$ cat src/rtl/beat_timer_pkg.sv
// Shared types and defaults for the MUSIC beat timer.
// Swing timing is enabled by defining BEAT_TIMER_SWING_EN.
package beat_timer_pkg;

  localparam int DEF_CNT_W   = 28;
  localparam int DEF_SPEED_W = 2;
  localparam int DEF_NB_W    = 4;

  typedef enum logic [1:0] {
    ST_IDLE = 2'd0,
    ST_RUN  = 2'd1,
    ST_HOLD = 2'd2
  } state_e;

  // A zero-length beat would never tick, so it becomes one cycle.
  function automatic logic [63:0] clamp_p(input logic [63:0] p);
    return (p == 64'd0) ? 64'd1 : p;
  endfunction

endpackage

$ cat src/rtl/beat_period_calc.sv
// Beat period from the latched length and tempo shift.
// With BEAT_TIMER_SWING_EN, even beats stretch and odd beats shrink by P/4.
module beat_period_calc
  import beat_timer_pkg::*;
#(
  parameter int CNT_W   = DEF_CNT_W,
  parameter int SPEED_W = DEF_SPEED_W
) (
  input  logic [CNT_W-1:0]   beat_len_i,
  input  logic [SPEED_W-1:0] speed_i,
`ifdef BEAT_TIMER_SWING_EN
  input  logic               swing_i,
  input  logic               odd_i,
`endif
  output logic [CNT_W-1:0]   period_o
);

  logic [63:0] base;
  logic [63:0] adj;
  logic [63:0] lim;

  always_comb begin
    base = 64'(beat_len_i >> speed_i);
    adj  = base;
`ifdef BEAT_TIMER_SWING_EN
    if (swing_i) begin
      adj = odd_i ? base - (base >> 2) : base + (base >> 2);
    end
`endif
    // A stretched beat saturates rather than wrapping the counter.
    lim = (64'd1 << CNT_W) - 64'd1;
    if (adj > lim) begin
      adj = lim;
    end
    period_o = CNT_W'(clamp_p(adj));
  end

endmodule

$ cat src/rtl/beat_timer.sv
// Note timer: N beats of P cycles, beat tick and note-done pulses.
// Optional swing input exists only when BEAT_TIMER_SWING_EN is defined.
module beat_timer
  import beat_timer_pkg::*;
#(
  parameter int CNT_W   = DEF_CNT_W,
  parameter int SPEED_W = DEF_SPEED_W,
  parameter int NB_W    = DEF_NB_W
) (
  input  logic               clk,
  input  logic               rst,
  input  logic               start,
  input  logic               stop,
  input  logic               pause,
  input  logic [CNT_W-1:0]   beat_len,
  input  logic [SPEED_W-1:0] speed,
  input  logic [NB_W-1:0]    num_beats,
`ifdef BEAT_TIMER_SWING_EN
  input  logic               swing,
`endif
  output logic               busy,
  output logic               beat_tick,
  output logic               note_done,
  output logic [NB_W-1:0]    beat_idx
);

  state_e             state_q, state_d;
  logic [CNT_W-1:0]   cnt_q, cnt_d;
  logic [NB_W-1:0]    idx_q, idx_d;
  logic [CNT_W-1:0]   len_q, len_d;
  logic [SPEED_W-1:0] spd_q, spd_d;
  logic [NB_W-1:0]    nb_q, nb_d;
  logic               tick_q, tick_d;
  logic               done_q, done_d;
  logic               sw_q, sw_d;
  logic               sw_in;
  logic [CNT_W-1:0]   period;
  logic               running;
  logic               at_end;
  logic               last;

`ifdef BEAT_TIMER_SWING_EN
  assign sw_in = swing;
`else
  assign sw_in = 1'b0;
`endif

  beat_period_calc #(
    .CNT_W   (CNT_W),
    .SPEED_W (SPEED_W)
  ) u_calc (
    .beat_len_i (len_q),
    .speed_i    (spd_q),
`ifdef BEAT_TIMER_SWING_EN
    .swing_i    (sw_q),
    .odd_i      (idx_q[0]),
`endif
    .period_o   (period)
  );

  assign running = (state_q != ST_IDLE);
  assign at_end  = (cnt_q == period - CNT_W'(1));
  assign last    = (idx_q == nb_q - NB_W'(1));

  always_comb begin
    state_d = state_q;
    cnt_d   = cnt_q;
    idx_d   = idx_q;
    len_d   = len_q;
    spd_d   = spd_q;
    nb_d    = nb_q;
    sw_d    = sw_q;
    tick_d  = 1'b0;
    done_d  = 1'b0;
    if (stop) begin
      state_d = ST_IDLE;
      cnt_d   = '0;
      idx_d   = '0;
    end else if (start) begin
      // A restart on the final tick still reports the old note's end.
      if (running && !pause && at_end) begin
        tick_d = 1'b1;
        done_d = last;
      end
      state_d = ST_RUN;
      cnt_d   = '0;
      idx_d   = '0;
      len_d   = beat_len;
      spd_d   = speed;
      nb_d    = (num_beats == '0) ? NB_W'(1) : num_beats;
      sw_d    = sw_in;
    end else if (running) begin
      if (pause) begin
        state_d = ST_HOLD;
      end else begin
        state_d = ST_RUN;
        if (at_end) begin
          tick_d = 1'b1;
          cnt_d  = '0;
          if (last) begin
            done_d  = 1'b1;
            idx_d   = '0;
            state_d = ST_IDLE;
          end else begin
            idx_d = idx_q + NB_W'(1);
          end
        end else begin
          cnt_d = cnt_q + CNT_W'(1);
        end
      end
    end
  end

  always_ff @(posedge clk or posedge rst) begin
    if (rst) begin
      state_q <= ST_IDLE;
      cnt_q   <= '0;
      idx_q   <= '0;
      len_q   <= '0;
      spd_q   <= '0;
      nb_q    <= '0;
      sw_q    <= 1'b0;
      tick_q  <= 1'b0;
      done_q  <= 1'b0;
    end else begin
      state_q <= state_d;
      cnt_q   <= cnt_d;
      idx_q   <= idx_d;
      len_q   <= len_d;
      spd_q   <= spd_d;
      nb_q    <= nb_d;
      sw_q    <= sw_d;
      tick_q  <= tick_d;
      done_q  <= done_d;
    end
  end

  // Busy covers the note_done cycle so it drops the cycle after.
  assign busy      = running | done_q;
  assign beat_tick = tick_q;
  assign note_done = done_q;
  assign beat_idx  = idx_q;

endmodule

$ cat config.mk
export PLATFORM = ihp-sg13g2
export DESIGN_NAME = beat_timer
export DESIGN_NICKNAME = d
export VERILOG_FILES = /design/src/rtl/beat_timer_pkg.sv /design/src/rtl/beat_period_calc.sv /design/src/rtl/beat_timer.sv
export SDC_FILE = /design/constraint.sdc
export NUM_CORES = 1
export LEC_CHECK = 0
export ABC_AREA = 0
export BUFFER_PORTS_ARGS = -buffer_cell sg13g2_buf_1
export CAP_MARGIN = 5
export CORE_ASPECT_RATIO = 1.1
export CORE_UTILIZATION = 55
export DETAILED_ROUTE_END_ITERATION = 10
export GPL_ROUTABILITY_DRIVEN = 0
export MAX_ROUTING_LAYER = Metal4
export PLACE_DENSITY_LB_ADDON = 0.12
export SETUP_SLACK_MARGIN = 0.5
export SLEW_MARGIN = 40
export SYNTH_ARGS = -nofsm -noshare
export SYNTH_HDL_FRONTEND = slang
export SYNTH_SLANG_ARGS = --single-unit
$ cat constraint.sdc
create_clock -name clk -period 4.8 [get_ports clk]
set_input_delay 1.2 -clock clk [delete_from_list [all_inputs] [get_ports clk]]
set_output_delay 1.2 -clock clk [all_outputs]
set_load 0.05 [all_outputs]
==> results of run 1 <==
worst paths after layout:
check	from	endpoint	slack [ns]	cells past startpoint
hold / removal	len_q[0]	len_q[0]	0.34	1
max in group asynchronous	rst	cnt_q[17]	2.95	5
setup reg to reg	spd_q[0]	cnt_q[11]	0.96	13
setup / recovery	spd_q[0]	cnt_q[11]	0.96	13
hold reg to reg	len_q[0]	len_q[0]	0.34	1
min in group asynchronous	rst	spd_q[0]	1.33	3
state kept, by name, indices dropped and copies added (netlist names):
name	count
state_q	2
spd_q	2
cnt_q	28
note_done	1
nb_q	4
beat_tick	1
len_q	28
beat_idx	4
cell families after synthesis:
group                  Yosys count
AND/OR/NAND/NOR                256
multiplexers                    81
buffers and inverters           81
XOR/XNOR                        55
AO/OA/AOI/OAI                   68
flip-flops                      70
power breakdown:
part	switching (mW)	total, mW	internal (mW)
logic	0.192	0.386	0.193
clock network	0.208	0.713	0.504
registers	0.0388	0.874	0.835
total	0.439	1.97	1.53
layer usage:
metal	up-vias	track usage	share of wire
Metal5	-	-	0
Metal3	95	0.127	0.42
Metal2	2026	0.228	0.54
Metal1	2346	-	-
Metal4	0	0.00156	0.042
area by class of cell:
type                    instances  area [sq um]  share of cell area
multi-input cells             460          5890               0.542
clock buffers                  17           749              0.0690
clock inverters                10          54.4             0.00501
flip-flops and latches         70          3430               0.316
inverters                      20           109              0.0100
repair buffers                 86           628              0.0578
cell usage after synthesis (2+ instances only):
library cell	count
or3_1	8
o21ai_1	27
dfrbpq_1	70
xnor2_1	38
mux2_1	63
nor2b_1	8
nor2_1	36
buf_4	3
mux4_1	18
buf_16	3
nor3_1	21
and4_1	11
buf_8	4
a21oi_2	2
a21oi_1	15
nor2_2	20
and2_1	13
nand2_1	28
buf_1	44
nand2b_1	17
nand3b_1	5
xor2_1	17
nor4_2	3
nor4_1	7
or4_1	14
nand3_1	31
and3_1	8
a22oi_1	9
nand4_1	17
a221oi_1	9
buf_2	7
inv_1	20
a21o_1	6
or2_1	7
stage by stage:
stage / total power [mW] / hold slack [ns] / setup slack, ns / utilization
final: 1.97 / 0.337 / 0.964 / 0.604
after global routing: 2.05 / 0.355 / 0.619 / 0.604
after CTS: 1.98 / 0.337 / 0.988 / 0.604
after detailed placement: 1.26 / 0.327 / 1.02 / 0.559
after global placement: 1.25 / 0.317 / 1.12 / 0.559
after floorplan: 1.20 / 0.297 / 1.95 / -
==> run metrics, run 1 <==
vias in the first global route 4478; Detail Route Antenna Nets 0; CP endpoint kind flip-flop; Filler cells 964; diode count 0; clock sink count 70; largest net degree at the start of global routing 17; Setup violations, final 0; total CTS buffers 17; Yosys Warn Count 1; clock latency on the worst-skew pair 0.30 ns; Fin. Hold Viols 0; # Post-CTS Setup Buffers 0; # nets final 694; Compound-Gate Fraction of Synth Area 0.0708; placed cells 636; Port Buffers 45; Root Driver buf_8; failing checks max-fanout violations; area grow syn2layout 7.68%; main combinational cell family by area after synthesis simple AND/OR/NAND/NOR gates; slowest cell on the critical path o21ai_1; Post-Route WL 18.0 mm; leading area contributor after synthesis dfrbpq_1; Finished Cell Area 10900 sq um; CP delay by family, top simple AND/OR/NAND/NOR gates; fin. max-slew vios 0; commonest non-fill, non-tap cell in the layout buf_1; post-synthesis simple-gate area fraction 0.253; status finished with violations; Remaining DRCs 0; site row count 37; post-synthesis mux area share 0.181; post_cts resized 0; share of the synthesized area in the top cell type 0.340; fmax 261 MHz; IO Pins 46; kind of critical path flip-flop to flip-flop; max_cap viols 0; Core Area 18000 sq um; H-tree depth 4; global router's overall resource usage 0.120; first-pass GRT wire length 28.5 mm; setup_tns 0 ns; # Taps 0; slowest stage delay, CP 0.51 ns; Metal4 WL 761 um; share of cells above drive strength 1 0.0694; Metal2 Wirelength 9.75 mm; clock transition at the registers of the reported paths 0.03 ns; DR vias/cell 6.74; Req. time, crit path 4.97 ns; crit path DAT 4.00 ns; Synth Instances 611; Metal3 wire len 7.46 mm; commonest non-fill, non-tap cells in the layout 84 x buf_1, 70 x dfrbpq_1, 63 x mux2_1; critical path peak fanout 8; Post-Syn Area 10100 sq um; setup repair after global routing missed its margin false; iteration count of the initial detailed-routing pass 4; Syn Area/Cell 16.5 sq um; initial drt markers 267; max-fanout violation count 1; DP Area 10100 sq um; Critical path buffers and inverters 3; Area contributors post-synth dfrbpq_1 34%, mux2_1 11%, mux4_1 6.8%, xnor2_1 5.5%, buf_1 3.2%; Cell Pwr Density 182 nW/um^2; die height 177 um; total number of vias 4467; Die X-Extent 164 um; grt total ovfl 0; max-slew headroom at the worst pin 0.800; Tmin final 3.84 ns; flops & latches, synth 70; clk_skew 0.00448 ns; final cycle utilization of the critical path 0.799; predominant post-synthesis flop cell dfrbpq_1; full die area 29100 sq um; wire per inst 27.1 um; Hold Crit Class flip-flop to flip-flop; sequential fraction of the synthesis area 0.340; xor/xnor cell area share of the yosys netlist 0.0792; worst slew pin tran 0.502 ns; Cell variety after synth 36; Pleak 502 nW; Non-Filler Instances 663; Setup crit start kind flip-flop; CTS tree built; Max clock buf depth 2; crit-path cells buf_1 > buf_2 > mux2_1 > or4_1 > a21oi_2 > nand3_1 > nor3_1 > mux2_1 > a221oi_1 > nand4_1 > o21ai_1 > buf_1 > a21oi_1; CTS Hold Bufs 0; initial antenna violation count 0; dpl hpwl 14.5 mm; Initial Utilization 0.561; worst vdd ir 2.05 mV; post-synth net total 650
No activity file was read; power rests on OpenSTA's default activity.
==> inputs of run 2 (changes only) <==
clock period = 3.1 ns   (was 4.8 ns; I/O delays follow)
==> run 2 against run 1 <==
Net effect:
- the run still ends with max-fanout violations unresolved
- routed wire length is 4.4% higher
- non-clock buffer count is 52 higher
- final cell count is 7.8% higher
- register-to-register slack worse by 0.40 ns
- critical path type unchanged
- design area is 6.6% higher
- fmax is 51% higher
==> run metrics, run 2 (synthesis results as in run 1) <==
final cycle utilization of the critical path 0.820 (was 0.799); Tmin final 2.54 ns (was 3.84 ns); CTS Hold Bufs 0 (unchanged); die height 177 um (unchanged); Setup violations, final 0 (unchanged); R2R setup slack 0.56 ns (was 0.96 ns); Detail Route Antenna Nets 0 (unchanged); status finished with violations (unchanged); Root Driver buf_8 (unchanged); failing checks max-fanout violations (unchanged); Fin. Hold Viols 0 (unchanged); total number of vias 4692 (was 4467); Pleak 474 nW (was 502 nW); Finished Cell Area 11600 sq um (was 10900 sq um); area grow syn2layout 14.8% (was 7.68%); DR vias/cell 6.56 (was 6.74); initial drt markers 252 (was 267); global router's overall resource usage 0.122 (was 0.120); clock sink count 70 (unchanged); IO Pins 46 (unchanged); largest registers cnt_q x28, len_q x28 (unchanged); Remaining DRCs 0 (unchanged); hold depth 2 (was 1); clk_skew 0.00448 ns (about the same); max_cap viols 0 (unchanged); full die area 29100 sq um (unchanged); pre-CTS WS 0.128 ns (was 1.02 ns); Worst Hold End nb_q[0] (was len_q[0]); total CTS buffers 17 (unchanged); H-tree depth 4 (unchanged); setup repair after global routing missed its margin true (was false); commonest non-fill, non-tap cells in the layout 103 x buf_1, 68 x dfrbpq_1, 62 x mux2_1 (was 84 x buf_1, 70 x dfrbpq_1, 63 x mux2_1); critical path peak fanout 8 (unchanged); Max clock buf depth 2 (unchanged); max-fanout violation count 1 (unchanged); clock transition at the registers of the reported paths 0.03 ns (about the same); kind of critical path flip-flop to flip-flop (unchanged); FF-to-FF Start spd_q[0] (unchanged); Die X-Extent 164 um (unchanged); Core Area 18000 sq um (unchanged); fin. max-slew vios 0 (unchanged); worst r2r path cells 16 (was 13); hold_sp nb_q[0] (was len_q[0]); worst vdd ir 8.78 mV (was 2.05 mV); crit path from spd_q[0] (unchanged); Filler cells 904 (was 964); wire per inst 26.2 um (was 27.1 um); commonest non-fill, non-tap cell in the layout buf_1 (unchanged); final worst setup slack 0.559 ns (was 0.964 ns); max-slew headroom at the worst pin 0.797 (was 0.800); CP endpoint kind flip-flop (unchanged); Post-Route WL 18.8 mm (was 18.0 mm); worst slew pin tran 0.509 ns (was 0.502 ns); Port Buffers 45 (unchanged); # nets final 746 (was 694); fmax 394 MHz (was 261 MHz); DP Area 10200 sq um (was 10100 sq um); Total Power 3.12 mW (was 1.97 mW); diode count 0 (unchanged); Initial Utilization 0.561 (unchanged); crit path DAT 2.72 ns (was 4.00 ns); Hold Crit Class flip-flop to flip-flop (unchanged); Non-Filler Instances 715 (was 663); vias in the first global route 4587 (was 4478); first-pass GRT wire length 29.5 mm (was 28.5 mm); Req. time, crit path 3.28 ns (was 4.97 ns); clock latency on the worst-skew pair 0.29 ns (was 0.30 ns); FF-to-FF End cnt_q[7] (was cnt_q[11]); Setup crit start kind flip-flop (unchanged); setup_tns 0 ns (unchanged); placed cells 651 (was 636); grt total ovfl 0 (unchanged); largest net degree at the start of global routing 17 (unchanged); initial antenna violation count 0 (unchanged); CTS tree built (unchanged); # Taps 0 (unchanged); iteration count of the initial detailed-routing pass 4 (unchanged); dpl hpwl 14.6 mm (was 14.5 mm); site row count 37 (unchanged); Cell Pwr Density 270 nW/um^2 (was 182 nW/um^2); share of cells above drive strength 1 0.133 (was 0.0694)
## run 2: cell types whose count changed in the layout (fill, tap and decap cells not counted), sizes merged
cell	before	now
buf	103	155
## run 2: cell type report
| type | instances | area, sq um | area share |
|---|---|---|---|
| clock buffers | 17 | 749 | 0.0647 |
| multi-input cells | 460 | 5950 | 0.514 |
| flip-flops and latches | 70 | 3430 | 0.297 |
| repair buffers | 138 | 1280 | 0.111 |
| clock inverters | 10 | 54.4 | 0.00470 |
| inverters | 20 | 111 | 0.00956 |
## run 2: metal layers
layer	share of wire	routed length, um	GRT usage
Metal5	0	0	-
Metal4	0.036	683	0.00125
Metal3	0.41	7760	0.134
Metal2	0.55	10300	0.227
## run 2: worst max path at each step
stage | end | depth (start not counted)
3_3_place_gp | cnt_q[12] | 15
2_1_floorplan | cnt_q[19] | 14
5_1_grt | cnt_q[11] | 15
6_report | cnt_q[7] | 16
4_1_cts | cnt_q[11] | 17
3_5_place_dp | cnt_q[10] | 15
## run 2: per-stage QoR
stage	util	hold slack, ns
final	0.643	0.332
after global placement	0.569	0.317
after detailed placement	0.569	0.320
after floorplan	-	0.297
after global routing	0.643	0.346
after CTS	0.623	0.328
## run 2: power breakdown
part           total, mW  internal [mW]  switching (mW)
Clock               1.10          0.780           0.324
Sequential          1.35           1.29          0.0610
Combinational      0.663          0.350           0.313
## run 2: timing repair
item,in CTS,in global routing
setup endpoints to repair,33,35
setup buffers,17,20
gates resized for setup,15,28
pin swaps,10,36
hold endpoints to repair,0,0
## run 2: critical path: stages, from the launching register on
cell and delay, ns:
dfrbpq_2 0.20, buf_8 0.10, buf_16 0.08, buf_1 0.07, mux2_1 0.16, or4_1 0.24, a21oi_2 0.12, buf_1 0.10
and4_2 0.23, a21o_1 0.13, nand3_1 0.17, nor4_2 0.21, nand4_1 0.17, o21ai_1 0.19, buf_8 0.14, buf_2 0.09
nor2_2 0.03
==> inputs of run 3 (changes only) <==
clock period = 2.4 ns   (was 3.1 ns; I/O delays follow)
==> run 3 against run 2 <==
Net effect:
- routed wire length up 4.0%
- count of clock-buffer cells in the layout unchanged
- global-route usage up 0.55 points
- final cell count up 8.3%
- register-to-register slack worse by 0.71 ns
- largest cell class unchanged
- sequential share of layout area down 1.4 points
- clock power up 29%
- non-clock buffer count up 59
- worst hold slack worse by 0.0080 ns
- sequential power up 30%
- the run ends with max-fanout violations, negative setup slack unresolved
- clock skew up 0.00066 ns
- flip-flop and latch count unchanged
==> run metrics, run 3 (synthesis results as in run 1) <==
fin. max-slew vios 0 (unchanged); Cell Pwr Density 338 nW/um^2 (was 270 nW/um^2); FF-to-FF Start spd_q[0] (unchanged); worst vdd ir 4.83 mV (was 8.78 mV); full die area 29100 sq um (unchanged); CP endpoint kind flip-flop (unchanged); die height 177 um (unchanged); hold_sp nb_q[3] (was nb_q[0]); initial antenna violation count 0 (unchanged); Non-Filler Instances 774 (was 715); placed cells 718 (was 651); crit-path cells buf_8 > buf_2 > mux2_1 > or4_1 > a21oi_2 > nand3_1 > buf_1 > nor3_2 > mux2_1 > a221oi_1 > nand4_1 > o21ai_1 > buf_4 > buf_16 > a21oi_2 (was buf_8 > buf_16 > buf_1 > mux2_1 > or4_1 > a21oi_2 > buf_1 > and4_2 > a21o_1 > nand3_1 > nor4_2 > nand4_1 > o21ai_1 > buf_8 > buf_2 > nor2_2); Req. time, crit path 2.57 ns (was 3.28 ns); IO Pins 46 (unchanged); site row count 37 (unchanged); initial drt markers 293 (was 252); wire per inst 25.2 um (was 26.2 um); Setup violations, final 33 (was 0); # nets final 805 (was 746); failing checks max-fanout violations, negative setup slack (was max-fanout violations); Initial Utilization 0.561 (unchanged); total CTS buffers 17 (unchanged); crit path from spd_q[0] (unchanged); Fin. Hold Viols 0 (unchanged); H-tree depth 4 (unchanged); Hold Crit Class flip-flop to flip-flop (unchanged); Pleak 454 nW (was 474 nW); max_cap viols 0 (unchanged); iteration count of the initial detailed-routing pass 4 (unchanged); share of cells above drive strength 1 0.137 (was 0.133); commonest non-fill, non-tap cell in the layout buf_1 (unchanged); grt total ovfl 0 (unchanged); dpl hpwl 15.1 mm (was 14.6 mm); slowest stage delay, CP 0.20 ns (was 0.24 ns); largest net degree at the start of global routing 17 (unchanged); Critical path buffers and inverters 5 (was 6); Finished Cell Area 12100 sq um (was 11600 sq um); DP Area 10800 sq um (was 10200 sq um); worst slew pin tran 0.367 ns (was 0.509 ns); kind of critical path flip-flop to flip-flop (unchanged); # Taps 0 (unchanged); fmax 391 MHz (was 394 MHz); final cycle utilization of the critical path 1.06 (was 0.820); clock transition at the registers of the reported paths 0.03 ns (about the same); Core Util, Final 0.675 (was 0.643); critical path peak fanout 7 (was 8); total number of vias 4969 (was 4692); first-pass GRT wire length 31.1 mm (was 29.5 mm); Die X-Extent 164 um (unchanged); global router's overall resource usage 0.127 (was 0.122); CTS tree built (unchanged); DR vias/cell 6.42 (was 6.56); Detail Route Antenna Nets 0 (unchanged); diode count 0 (unchanged); slowest cell on the critical path dfrbpq_2 (was or4_1); vias in the first global route 4960 (was 4587); clock sink count 70 (unchanged); largest registers cnt_q x28, len_q x28 (unchanged); Setup crit start kind flip-flop (unchanged); clk_skew 0.00514 ns (was 0.00448 ns); Tmin final 2.56 ns (was 2.54 ns); clock latency on the worst-skew pair 0.30 ns (was 0.29 ns); Port Buffers 45 (unchanged); status finished with violations (unchanged); max-fanout violation count 1 (unchanged); setup repair after global routing missed its margin true (unchanged); crit path DAT 2.73 ns (was 2.72 ns); Remaining DRCs 0 (unchanged); final worst setup slack -0.156 ns (was 0.559 ns); Post-Route WL 19.5 mm (was 18.8 mm); area grow syn2layout 20.3% (was 14.8%); Total Power 4.11 mW (was 3.12 mW); Core Area 18000 sq um (unchanged); Max clock buf depth 2 (unchanged); max-slew headroom at the worst pin 0.854 (was 0.797); commonest non-fill, non-tap cells in the layout 162 x buf_1, 68 x dfrbpq_1, 63 x mux2_1 (was 103 x buf_1, 68 x dfrbpq_1, 62 x mux2_1); Root Driver buf_8 (unchanged); CP delay by family, top simple AND/OR/NAND/NOR gates (unchanged)
-- run 3: changes by cell type in the layout (fill, tap and decap cells not counted), sizes merged --
cell	before	now
buf	155	214
-- run 3: worst paths after layout --
check                      cells past startpoint  slack (ns)        end
hold / removal                                 1        0.32    nb_q[3]
max in group asynchronous                      4        1.28  len_q[27]
min in group asynchronous                      2        0.57  len_q[22]
setup reg to reg                              15       -0.16  cnt_q[11]
hold reg to reg                                1        0.32    nb_q[3]
setup / recovery                              15       -0.16  cnt_q[11]
-- run 3: through the flow --
step | setup slack (ns) | hold slack [ns] | TNS [ns]
6_report | -0.156 | 0.324 | -3.66
5_1_grt | -0.249 | 0.341 | -7.34
4_1_cts | -0.0547 | 0.328 | -1.14
3_5_place_dp | -0.125 | 0.320 | -2.23
3_3_place_gp | -0.0462 | 0.321 | -0.691
2_1_floorplan | 0.0862 | 0.297 | 0
-- run 3: cell type report --
class                      instances  area [sq um]
multi-input combinational        460          6030
fill                             839          5850
sequential                        70          3430
timing repair buffer             197          1760
clock buffer                      17           749
inverter                          20           111
clock inverter                    10          54.4
-- run 3: power breakdown --
group          internal (mW)  switching (mW)
registers               1.67          0.0771
logic                  0.498           0.434
clock network           1.01           0.416
-- run 3: what timing repair did --
| item | 4_1_cts | 5_1_grt |
|---|---|---|
| setup endpoints to repair | 35 | 35 |
| hold buffers | 0 | 0 |
| setup buffers | 17 | 12 |
| pin swaps | 37 | 30 |
| gates resized for setup | 24 | 19 |
-- run 3: routing by layer --
| metal | global-route usage | up-vias | wire [um] |
|---|---|---|---|
| Metal5 | - | - | 0 |
| Metal4 | 0.00218 | 0 | 813 |
| Metal3 | 0.139 | 137 | 8150 |
| Metal2 | 0.238 | 2263 | 10500 |
| Metal1 | - | 2569 | - |
